[config.mk]
export PLATFORM = ihp-sg13g2
export DESIGN_NAME = a_pass_entry_flat
export DESIGN_NICKNAME = d
export VERILOG_FILES = /design/src/rtl/a_pass_entry_if.sv /design/src/rtl/a_pass_entry.sv /design/src/flat_wrapper.sv
export SDC_FILE = /design/constraint.sdc
export NUM_CORES = 1
export LEC_CHECK = 0
export ABC_AREA = 1
export CELL_PAD_IN_SITES_DETAIL_PLACEMENT = 1
export CELL_PAD_IN_SITES_GLOBAL_PLACEMENT = 1
export CORE_MARGIN = 30
export CORE_UTILIZATION = 40
export DETAILED_ROUTE_END_ITERATION = 8
export DONT_BUFFER_PORTS = 1
export PLACE_DENSITY_LB_ADDON = 0.1
export SYNTH_ARGS = -nofsm -noshare
export SYNTH_HDL_FRONTEND = slang
export SYNTH_SLANG_ARGS = --single-unit
[constraint.sdc]
create_clock -name clk -period 1.2 [get_ports clk]
set_clock_uncertainty 0.05 [all_clocks]
set_input_delay 0 -clock clk [delete_from_list [all_inputs] [get_ports clk]]
set_output_delay 0 -clock clk [all_outputs]
set_load 0.005 [all_outputs]
[src/rtl/a_pass_entry_if.sv]
// Keypad-to-checker bus for the digital lock password entry block.
// master : the digit collector (a_pass_entry) -- takes key events and the
//          checker's gen_rst, drives the collected password and status.
// slave  : the surrounding logic (keypad debouncer + a_checking_pass side).
interface a_pass_entry_if;
    logic        key_valid;
    logic [3:0]  key_code;
    logic        gen_rst;
    logic [15:0] pw_16bit;
    logic [2:0]  digit_cnt;
    logic        enough;
    logic        entry_err;
    logic        entry_timeout;

    modport master (
        input  key_valid,
        input  key_code,
        input  gen_rst,
        output pw_16bit,
        output digit_cnt,
        output enough,
        output entry_err,
        output entry_timeout
    );

    modport slave (
        output key_valid,
        output key_code,
        output gen_rst,
        input  pw_16bit,
        input  digit_cnt,
        input  enough,
        input  entry_err,
        input  entry_timeout
    );
endinterface

[src/rtl/a_pass_entry.sv]
// Keypad digit collector for the digital lock.
// Shifts decimal digits into a 16-bit BCD word (newest digit in [3:0]),
// raises enough once four digits are held, and clears only after the
// checker has pulsed gen_rst high and back low.
// Optional feature: define ENTRY_TIMEOUT_EN to discard an unfinished entry
// after TIMEOUT_CYC clocks without an accepted key.
module a_pass_entry #(
    parameter int              DIGITS      = 4,
    parameter int              TO_W        = 28,
    parameter logic [TO_W-1:0] TIMEOUT_CYC = 28'd250000000
) (
    input  logic              clk,
    input  logic              reset,
    a_pass_entry_if.master    bus
);

    typedef enum logic [1:0] {
        IDLE  = 2'd0,   // no digits held
        ENTRY = 2'd1,   // 1..DIGITS-1 digits held
        FULL  = 2'd2,   // all digits held, waiting for checker
        ACK   = 2'd3    // checker has seen the password, waiting for its release
    } state_t;

    // Digit count value that, when one more digit arrives, completes the entry.
    localparam logic [2:0] LAST_CNT = 3'(DIGITS - 1);

    state_t      state_q, state_d;
    logic [15:0] pw_q, pw_d;
    logic [2:0]  cnt_q, cnt_d;
    logic        enough_q, enough_d;
    logic        err_q, err_d;

    logic        gen_meta, gs;
    logic        is_digit, is_bksp, is_clear, key_ok;
    logic        expired;

    assign is_digit = (bus.key_code <= 4'd9);
    assign is_bksp  = (bus.key_code == 4'hA);
    assign is_clear = (bus.key_code == 4'hB);
    assign key_ok   = is_digit | is_bksp | is_clear;

    // Two-flop synchroniser bringing the checker's gen_rst into this clock domain.
    always_ff @(posedge clk) begin
        // NOTE: sequential state uses non-blocking assignments so every flop
        // samples the pre-edge value of every other flop.
        if (reset) begin
            gen_meta <= 1'b0;
            gs       <= 1'b0;
        end else begin
            gen_meta <= bus.gen_rst;
            gs       <= gen_meta;
        end
    end

    // State and all outputs are registered here from the next-state logic.
    always_ff @(posedge clk) begin
        if (reset) begin
            state_q  <= IDLE;
            pw_q     <= '0;
            cnt_q    <= '0;
            enough_q <= 1'b0;
            err_q    <= 1'b0;
        end else begin
            state_q  <= state_d;
            pw_q     <= pw_d;
            cnt_q    <= cnt_d;
            enough_q <= enough_d;
            err_q    <= err_d;
        end
    end

    // Next-state and next-output decode for key events and checker handshake.
    always_comb begin
        // NOTE: every variable gets a default before the case so no path
        // leaves it unassigned, which would otherwise infer a latch.
        state_d  = state_q;
        pw_d     = pw_q;
        cnt_d    = cnt_q;
        enough_d = enough_q;
        err_d    = 1'b0;

        case (state_q)
            IDLE: begin
                if (bus.key_valid) begin
                    if (is_digit) begin
                        pw_d    = {pw_q[11:0], bus.key_code};
                        cnt_d   = cnt_q + 3'd1;
                        state_d = ENTRY;
                    end else if (is_clear) begin
                        pw_d  = '0;
                        cnt_d = '0;
                    end else begin
                        // Backspace with nothing held, or an invalid code.
                        err_d = 1'b1;
                    end
                end
            end

            ENTRY: begin
                if (expired) begin
                    // Inactivity expiry wins over a key arriving in the same cycle.
                    pw_d    = '0;
                    cnt_d   = '0;
                    state_d = IDLE;
                    err_d   = bus.key_valid;
                end else if (bus.key_valid) begin
                    if (is_digit) begin
                        pw_d  = {pw_q[11:0], bus.key_code};
                        cnt_d = cnt_q + 3'd1;
                        if (cnt_q == LAST_CNT) begin
                            state_d  = FULL;
                            enough_d = 1'b1;
                        end
                    end else if (is_bksp) begin
                        pw_d  = {4'h0, pw_q[15:4]};
                        cnt_d = cnt_q - 3'd1;
                        if (cnt_q == 3'd1) begin
                            state_d = IDLE;
                        end
                    end else if (is_clear) begin
                        pw_d    = '0;
                        cnt_d   = '0;
                        state_d = IDLE;
                    end else begin
                        err_d = 1'b1;
                    end
                end
            end

            FULL: begin
                // Entry is frozen until the checker answers.
                err_d = bus.key_valid;
                if (gs) begin
                    state_d = ACK;
                end
            end

            ACK: begin
                // Any key here, including in the release cycle, is dropped.
                err_d = bus.key_valid;
                if (!gs) begin
                    pw_d     = '0;
                    cnt_d    = '0;
                    enough_d = 1'b0;
                    state_d  = IDLE;
                end
            end

            default: begin
                state_d = IDLE;
            end
        endcase
    end

`ifdef ENTRY_TIMEOUT_EN
    // Last count value before an idle partial entry is discarded.
    localparam logic [TO_W-1:0] TO_LAST = TIMEOUT_CYC - 1'b1;

    logic [TO_W-1:0] tcnt_q, tcnt_d;
    logic            to_q;

    assign expired = (state_q == ENTRY) && (tcnt_q == TO_LAST);

    // Counter advances only while staying in ENTRY without an accepted key.
    always_comb begin
        tcnt_d = '0;
        if ((state_q == ENTRY) && (state_d == ENTRY) && !(bus.key_valid && key_ok)) begin
            tcnt_d = tcnt_q + 1'b1;
        end
    end

    // Inactivity counter and the registered timeout pulse.
    always_ff @(posedge clk) begin
        if (reset) begin
            tcnt_q <= '0;
            to_q   <= 1'b0;
        end else begin
            tcnt_q <= tcnt_d;
            to_q   <= expired;
        end
    end

    assign bus.entry_timeout = to_q;
`else
    // Without the timeout feature a partial entry is held indefinitely.
    logic unused_timeout_cfg;
    assign unused_timeout_cfg = ^TIMEOUT_CYC;
    assign expired            = 1'b0;
    assign bus.entry_timeout  = 1'b0;
`endif

    assign bus.pw_16bit  = pw_q;
    assign bus.digit_cnt = cnt_q;
    assign bus.enough    = enough_q;
    assign bus.entry_err = err_q;

endmodule
[src/flat_wrapper.sv]
// flat-port wrapper written by rule: the top's interface ports become plain ports
module a_pass_entry_flat 
#(
    parameter int              DIGITS      = 4,
    parameter int              TO_W        = 28,
    parameter logic [TO_W-1:0] TIMEOUT_CYC = 28'd250000000
)
  (clk, reset, bus_key_valid, bus_key_code, bus_gen_rst, bus_pw_16bit, bus_digit_cnt, bus_enough, bus_entry_err, bus_entry_timeout);
  a_pass_entry_if bus_i ();
  input  logic clk;
  input  logic reset;
  input wire logic [$bits(bus_i.key_valid)-1:0] bus_key_valid;
  input wire logic [$bits(bus_i.key_code)-1:0] bus_key_code;
  input wire logic [$bits(bus_i.gen_rst)-1:0] bus_gen_rst;
  output wire logic [$bits(bus_i.pw_16bit)-1:0] bus_pw_16bit;
  output wire logic [$bits(bus_i.digit_cnt)-1:0] bus_digit_cnt;
  output wire logic [$bits(bus_i.enough)-1:0] bus_enough;
  output wire logic [$bits(bus_i.entry_err)-1:0] bus_entry_err;
  output wire logic [$bits(bus_i.entry_timeout)-1:0] bus_entry_timeout;
  assign bus_i.key_valid = bus_key_valid;
  assign bus_i.key_code = bus_key_code;
  assign bus_i.gen_rst = bus_gen_rst;
  assign bus_pw_16bit = bus_i.pw_16bit;
  assign bus_digit_cnt = bus_i.digit_cnt;
  assign bus_enough = bus_i.enough;
  assign bus_entry_err = bus_i.entry_err;
  assign bus_entry_timeout = bus_i.entry_timeout;
  a_pass_entry #(.DIGITS(DIGITS), .TO_W(TO_W), .TIMEOUT_CYC(TIMEOUT_CYC)) u_core (.clk(clk), .reset(reset), .bus(bus_i));
endmodule
* Word-level counts from Yosys, hierarchy flattened *
Cells that the tools add are included.

word-level totals
  bits in registers = 25
  bits of input ports = 8
  output and inout port bits = 22
  logic and storage cells = 73

operators by class
  $add $sub $neg = 2
  $lt $le $gt $ge = 1
  equality and inequality tests = 17
  multiplexer cells = 39
  reduce and logical (&&, ||, !) cells = 7

operators with widths
  kind                   number
  $mux W16               7
  $pmux W16 S3           1
  $mux W3                7
  $mux W2                10
  $mux W1                10
  $pmux W3 S3            1
  $eq A4 B4 Y1 const B   2
  $ne A2 B1 Y1 const B   4
  $pmux W2 S4            1
  $reduce_and A8 Y1      1
  $ne A2 B2 Y1 const B   3
  $reduce_and A5 Y1      1
  $eq A2 B2 Y1 const B   2
  $le A4 B4 Y1 const B   1
  $ne A4 B1 Y1 const B   1
  $ne A4 B3 Y1 const B   1
  $reduce_and A4 Y1      1
  $add A3 B1 Y3 const B  1
  $eq A3 B1 Y1 const B   1
  $eq A3 B2 Y1 const B   1
  $ne A3 B3 Y1 const B   1
  $pmux W1 S3            1
  $reduce_bool A3 Y1     1
  $sub A3 B1 Y3 const B  1
  other kinds (5)        5

* Longest topological paths before layout *
Gate-level depths: netlist (run 1).

  word-level depth = 6
  depth in mapped cells = 11
  mapped depth without buffers = 10

* Worst setup path after synthesis (run 1) *
No wires, ideal clock.

  path type = register to register
  start = reg u_core.state_q[0]
  end = reg u_core.pw_q[10], in the netlist u_core.bus.pw_16bit[10]
  arrival time = 935 ps
  data required time = 1026 ps
  slack = 91 ps
  cell stages (with the launch flop) = 12
  buffers on the path = 2
  period minus slack after synthesis = 1109 ps
  cells stage by stage = dfrbpq_1 > inv_4 > nand2_2 > nand3_1 > buf_4 > nor2_2 > nand2_2 > buf_8 > nand2_2 > nand2_2 > nor2b_2 > nor2_2

between the ends
  word-level cells in the longest chain between the ends = 3

ends and longest elaborated chain
  element                                                              line                source
  from (decl)                                                          a_pass_entry.sv:27  state_t state_q, state_d;
  from (signal assigned)                                               a_pass_entry.sv:64  state_q <= state_d;
  $eq A2 B2 Y1 (tied with other cells)                                 a_pass_entry.sv:82  case (state_q)
  $ne A2 B2 Y1 (no source line) or $reduce_bool A3 Y1 (tied branches)  -
  $reduce_and A4 Y1 (no source line)                                   -
  to (signal assigned)                                                 a_pass_entry.sv:65  pw_q <= pw_d;
  to (decl)                                                            a_pass_entry.sv:28  logic [15:0] pw_q, pw_d;

Several ways; a longest one is shown, not always the timed one.
A chain may end at the register's enable or synchronous reset.

* Final worst setup path (run 1) *
  start = reg u_core.state_q[1]
  end = reg u_core.pw_q[9], in the netlist u_core.bus.pw_16bit[9]

The elaborated chain is that of the path after synthesis.

==> impl_metrics.env, run 1 <==
export IMPL_ys_flop_type="dfrbpq_1"
export IMPL_ys_ff_latch=25
export IMPL_cellPowerDensity_nw_per_um2=571
export IMPL_path_class="reg2reg"
export IMPL_postSynthAreaPerCell_um2=13.5
export IMPL_yosys_area_share_simple_pct=38.2
export IMPL_syn_area_um2=2810
export IMPL_postLayoutCellArea_um2=3200
export IMPL_synthXorXnorAreaFrac_pct=1.03
export IMPL_worstSkewPairLatency_ns=0.19
export IMPL_cp_data_arrival_time_ns=1.18
export IMPL_rows=22
export IMPL_metal2Wirelength_um=3600
export IMPL_period_needed_ns=1.15
export IMPL_relSlewSlack_pct=92.3
export IMPL_dr_pass1_iters=4
export IMPL_worstMarginPinSlew_ns=0.194
export IMPL_synth_compound_area_share_pct=9.99
export IMPL_cp_end_kind="flop"
export IMPL_synthMuxAreaShare_pct=0
export IMPL_slew_viol_final=0
export IMPL_nets=259
export IMPL_hpwl_um=4870
export IMPL_min_path_type="in2reg"
export IMPL_synth_most_common_cell="nand2_1"
export IMPL_grt_usage_pct=4.20
export IMPL_drt_iter0_drc=77
export IMPL_path_clk_slew_ns=0.05
export IMPL_via_per_inst=5.46
export IMPL_cts_buffers=5
export IMPL_drt_wirelength_per_cell_um=24.2
export IMPL_rsz0062_at_grt="true"
export IMPL_worstPathMaxFanout=5
export IMPL_yosysTopAreaCell="dfrbpq_1"
export IMPL_hold_viol_final=23
export IMPL_crit_slowest_cell="dfrbpq_2"
export IMPL_crit_path_cell_trace="nor2_1, inv_1, nand3_1, buf_1, nor2_2, buf_2, nand2_1, nor2b_1, nor2_1"
export IMPL_via_count=1376
export IMPL_cp_common_cell="nor2_1"
export IMPL_synth_top_cells_by_area="dfrbpq_1 44%, nand2_1 14%, nand2_2 6.2%"
export IMPL_ys_seq_area_share_pct=43.5
export IMPL_tritoncts="done"
export IMPL_cp_buffers_inverters=3
export IMPL_die_h_um=144
export IMPL_initial_utilization_pct=40.5
export IMPL_cp_top_family="simple AND/OR/NAND/NOR gates"
export IMPL_dr_wl_metal3_um=2380
export IMPL_portBuffers=0
export IMPL_gr_total_overflow=0
export IMPL_setup_viol=0
export IMPL_drv_fanout=0
export IMPL_synth_cells=209
export IMPL_crit_path_max_incr_delay_ns=0.22
export IMPL_holdBufCountCts=2
export IMPL_ios=30
export IMPL_finalCritPeriodShare_pct=96.2
export IMPL_irDropWorstVdd_v=0.00715
export IMPL_grt_pass1_vias=1444
export IMPL_layout_area_overhead_vs_synth_pct=13.7
export IMPL_max_cap_violations=0
export IMPL_highest_layer="Metal4"
export IMPL_dpl_cell_area_um2=3020
export IMPL_grt_first_pass_wirelength_um=9550
export IMPL_antenna_left=0
export IMPL_violations="hold timing"
export IMPL_p_leak_nw=217
export IMPL_cp_start_kind="flop"
export IMPL_ys_warn_count=1
export IMPL_diodes=0
export IMPL_drive_gt1_share_pct=19.0
export IMPL_routed_wl_um=6100
export IMPL_max_clock_freq_mhz=866
export IMPL_cts_num_sinks=25
export IMPL_drc=0
export IMPL_synth_common_cells="55 x nand2_1, 25 x dfrbpq_1, 23 x nor2_1"
export IMPL_clockBufferDepth=2
export IMPL_synth_top_area_share_pct=43.5
export IMPL_cts_htree_levels=2
export IMPL_yosys_cell_types_count=25
export IMPL_status="finished, violations left"
export IMPL_place_congestion=0.486
export IMPL_die_x_um=144
export IMPL_wl_metal4_um=122
export IMPL_root_buffer="buf_4"
export IMPL_design_die_area_um2=20700
export IMPL_antenna_found_initial=0
export IMPL_finalSetupTns_ns=0
export IMPL_nWellTaps=0
export IMPL_cp_required_ns=1.23
export IMPL_worst_hold_slack_ns=-0.192
export IMPL_grt_max_degree=26
export IMPL_coreArea_um2=6950
export IMPL_synth_comb_area_leader="simple AND/OR/NAND/NOR gates"
## sequential cells by signal, indices dropped and copies added, names as in the netlist
name / count
u_core.bus.pw_16bit: 16
u_core.bus.digit_cnt: 3
u_core.state_q: 2
u_core.bus.enough: 1
u_core.bus.entry_err: 1
u_core.gen_meta: 1
u_core.gs: 1
## worst paths after layout
kind | start | to | slack, ns | cells after the start
hold reg to reg | u_core.bus.enough | u_core.bus.enough | 0.26 | 2
setup / recovery | u_core.state_q[1] | u_core.bus.pw_16bit[9] | 0.05 | 9
setup reg to reg | u_core.state_q[1] | u_core.bus.pw_16bit[9] | 0.05 | 9
hold / removal | reset | u_core.state_q[1] | -0.19 | 1
## kinds of logic (layout without fill, tap and decap cells)
kind of cell | Yosys count | count (layout)
AND/OR/NAND/NOR | 128 | 128
XOR/XNOR | 2 | 2
buffers and inverters | 23 | 42
flip-flops | 25 | 25
AO/OA/AOI/OAI | 29 | 29
other | 2 | 26
## power breakdown
part / total (mW) / switching [mW] / internal (mW)
clock network: 0.350 / 0.188 / 0.162
logic: 0.271 / 0.167 / 0.104
registers: 1.21 / 0.0336 / 1.17
total: 1.83 / 0.389 / 1.44
## per-layer routing
layer   vias up  global-route usage [%]
Metal1      748                       -
Metal2      614                    11.3
Metal3       14                    6.11
Metal4        0                       0
Metal5        -                       0
## layout make-up
type,instances,area [um2]
Fill cell,531,3740
Tie cell,26,189
Inverter,16,99.8
Clock buffer,5,72.6
Sequential cell,25,1230
Multi-Input combinational cell,159,1400
Clock inverter,3,16.3
Timing Repair Buffer,18,196
## through the flow
stage,utilization (%),std cells,worst slack (ns),power (mW),hold slack [ns]
2_1_floorplan,-,233,0.0914,1.41,0.0376
3_3_place_gp,43.5,240,-0.0174,1.47,0.0162
3_5_place_dp,43.5,240,-0.0820,1.48,0.0173
4_1_cts,45.4,250,0.000866,1.84,-0.195
5_1_grt,46.1,252,-0.0279,1.91,-0.197
6_report,46.1,252,0.0458,1.83,-0.192
## worst register-to-register path: stages (launching register included)
cell and delay, ns:
dfrbpq_2 0.22, nor2_1 0.06, inv_1 0.04, nand3_1 0.18, buf_1 0.12, nor2_2 0.07, buf_2 0.11, nand2_1 0.05
nor2b_1 0.07, nor2_1 0.05
## cells in the final DEF (no fill, tap or decap), types with 8 or more instances in the layout
| master | count |
|---|---|
| nand2_1 | 53 |
| tiehi | 25 |
| dfrbpq_1 | 23 |
| nor2_1 | 21 |
| nand2_2 | 18 |
| inv_1 | 14 |
| a21oi_1 | 14 |
| buf_1 | 9 |
| nor2_2 | 8 |
| nor2b_1 | 8 |
## what timing repair did
action / 4_1_cts / 5_1_grt
gates resized for setup: 3 / 9
setup buffers: 0 / 2
endpoints found under the setup margin: 11 / 14
pin swaps: 1 / 2
hold endpoints to repair: 25 / 23
gates cloned: 0 / 0
Power figures use the tool's default switching activity.
==> run 2: changes to the inputs <==
- CELL_PAD_IN_SITES_DETAIL_PLACEMENT: 1 -> 0
==> run 2 against run 1 <==
Against the previous run: the flow still finishes with violations (hold timing); first-iteration DRC count is 34% lower; clock power hardly changed; non-clock buffer count is 3 higher; combinational power is 3% higher; utilization rose by 0.34 points; sequential share of layout area fell by 0.28 points; via count shrank 0.73%; final area is 0.74% higher; worst setup slack gained 0.017 ns; sequential cell count stayed put; die area did not move; critical path type unchanged; highest routed layer unchanged.
==> impl_metrics.env, run 2 (synthesis gave the netlist of run 1 again) <==
export IMPL_intPower_mw=1.45
export IMPL_status="finished, violations left"
export IMPL_hold_depth=1
export IMPL_worstMarginPinSlew_ns=0.205
export IMPL_finalSetupTns_ns=0
export IMPL_grt_pass1_vias=1370
export IMPL_place_congestion=0.486
export IMPL_switching_share_pct=20.9
export IMPL_cts_num_sinks=25
export IMPL_clockBufferDepth=2
export IMPL_nFillCells=456
export IMPL_rows=22
export IMPL_p_sw_mw=0.382
export IMPL_worstPathMaxFanout=4
export IMPL_root_buffer="buf_4"
export IMPL_portBuffers=0
export IMPL_cp_required_ns=1.24
export IMPL_via_per_inst=5.36
export IMPL_grt_max_degree=26
export IMPL_design_die_area_um2=20700
export IMPL_drv_fanout=0
export IMPL_path_class="reg2reg"
export IMPL_r2r_slack_ns=0.06
export IMPL_cp_data_arrival_time_ns=1.17
export IMPL_initial_utilization_pct=40.5
export IMPL_comb_power_share_pct=15.2
export IMPL_finalCritPeriodShare_pct=94.7
export IMPL_drc=0
export IMPL_r2r_cells=11
export IMPL_grt_usage_pct=3.98
export IMPL_cp_start_kind="flop"
export IMPL_grt_first_pass_wirelength_um=8920
export IMPL_register_area_um2=1230
export IMPL_max_clock_freq_mhz=880
export IMPL_relSlewSlack_pct=91.8
export IMPL_largest_reg_flops=16
export IMPL_ios=30
export IMPL_holdCritStartpoint="reset"
export IMPL_die_x_um=144
export IMPL_p_leak_nw=239
export IMPL_final_common_cell="nand2_1"
export IMPL_rsz0062_at_grt="true"
export IMPL_routed_wl_um=5810
export IMPL_cts_htree_levels=2
export IMPL_min_path_type="in2reg"
export IMPL_max_cap_violations=0
export IMPL_multi_input_area_um2=1390
export IMPL_die_h_um=144
export IMPL_violations="hold timing"
export IMPL_worst_hold_slack_ns=-0.195
export IMPL_path_clk_slew_ns=0.05
export IMPL_reg2reg_from="u_core.state_q[1]"
export IMPL_slew_viol_final=0
export IMPL_layout_common_cells="54 x nand2_1, 25 x tiehi, 23 x nor2_1, 23 x dfrbpq_1, 17 x nand2_2"
export IMPL_cts_buffers=5
export IMPL_tritoncts="done"
export IMPL_period_needed_ns=1.14
export IMPL_via_count=1366
export IMPL_clockPowerShare_pct=19.0
export IMPL_worstSkewPairLatency_ns=0.19
export IMPL_gr_total_overflow=0
export IMPL_antenna_left=0
export IMPL_nWellTaps=0
export IMPL_power_frac_seq_pct=65.8
export IMPL_hpwl_um=4570
export IMPL_crit_path_cell_trace="buf_4, nand2_2, nand3_1, buf_4, nor2_2, nand2_2, buf_2, nand2_1, nand2_1, nor2b_1, nor2_1"
export IMPL_irDropWorstVdd_v=0.00486
export IMPL_min_to="u_core.bus.pw_16bit[5]"
export IMPL_antenna_found_initial=0
export IMPL_crit_slowest_cell="dfrbpq_2"
export IMPL_cp_end_kind="flop"
export IMPL_diodes=0
export IMPL_drt_wirelength_per_cell_um=22.8
export IMPL_nets=262
export IMPL_dr_pass1_iters=4
export IMPL_cellPowerDensity_nw_per_um2=568
export IMPL_coreArea_um2=6950
export IMPL_holdBufCountCts=2
export IMPL_reg2reg_to="u_core.bus.pw_16bit[1]"
export IMPL_drive_gt1_share_pct=18.4
export IMPL_layout_area_overhead_vs_synth_pct=14.6
export IMPL_crit_path_max_incr_delay_ns=0.21
export IMPL_drt_iter0_drc=51
export IMPL_hold_viol_final=23
export IMPL_setup_viol=0
==> run 2: worst max-delay path by stage <==
stage | from | endpoint | slack [ns] | depth (start not counted)
after detailed placement | u_core.state_q[0] | u_core.bus.pw_16bit[1] | -0.03 | 10
after global placement | u_core.state_q[0] | u_core.state_q[0] | -0.02 | 9
after CTS | u_core.state_q[0] | u_core.state_q[0] | 0.006 | 9
after floorplan | u_core.state_q[0] | u_core.bus.pw_16bit[10] | 0.09 | 11
after global routing | u_core.state_q[1] | u_core.bus.pw_16bit[0] | -0.02 | 11
final | u_core.state_q[1] | u_core.bus.pw_16bit[1] | 0.06 | 11
==> run 2: critical path: cells and delay by family (launching register included) <==
family / cells / cell delay, ns
AND/OR/NAND/NOR: 8 / 0.47
buffers and inverters: 3 / 0.30
flip-flops: 1 / 0.21
==> run 2: repair_timing <==
action / 4_1_cts / 5_1_grt
setup buffers: 1 / 4
endpoints found under the setup margin: 8 / 11
pin swaps: 1 / 1
gates resized for setup: 1 / 6
endpoints found under the hold margin: 25 / 23
==> run 2: power by group through the flow <==
stage | clock network [mW] | registers [mW] | logic [mW]
after floorplan | 0 | 1.21 | 0.197
after global placement | 0 | 1.22 | 0.244
after detailed placement | 0 | 1.23 | 0.247
after CTS | 0.369 | 1.21 | 0.254
after global routing | 0.397 | 1.21 | 0.312
final | 0.348 | 1.21 | 0.278
==> run 2: metal layers <==
metal | GRT usage (%) | vias up | routed length (um)
Metal1 | - | 748 | -
Metal2 | 10.4 | 598 | 3430
Metal3 | 6.02 | 20 | 2310
Metal4 | 0 | 0 | 73
Metal5 | 0 | - | 0
==> run 2: final cells by class <==
type,count,area share [%]
clock buffer,5,2.25
inverter,16,3.10
sequential,25,38.1
clock inverter,3,0.506
multi-input combinational,159,43.2
tie,26,5.85
timing repair buffer,21,6.98
==> run 2: stage by stage <==
step                cells  power (mW)  worst slack (ns)  area (um2)  utilization, %
global placement      240        1.47           -0.0174        3020            43.5
floorplan             233        1.41            0.0914        2990               -
CTS                   251        1.83           0.00630        3160            45.5
finish                255        1.83            0.0633        3220            46.4
global route          255        1.92           -0.0234        3220            46.4
detailed placement    240        1.47           -0.0280        3020            43.5
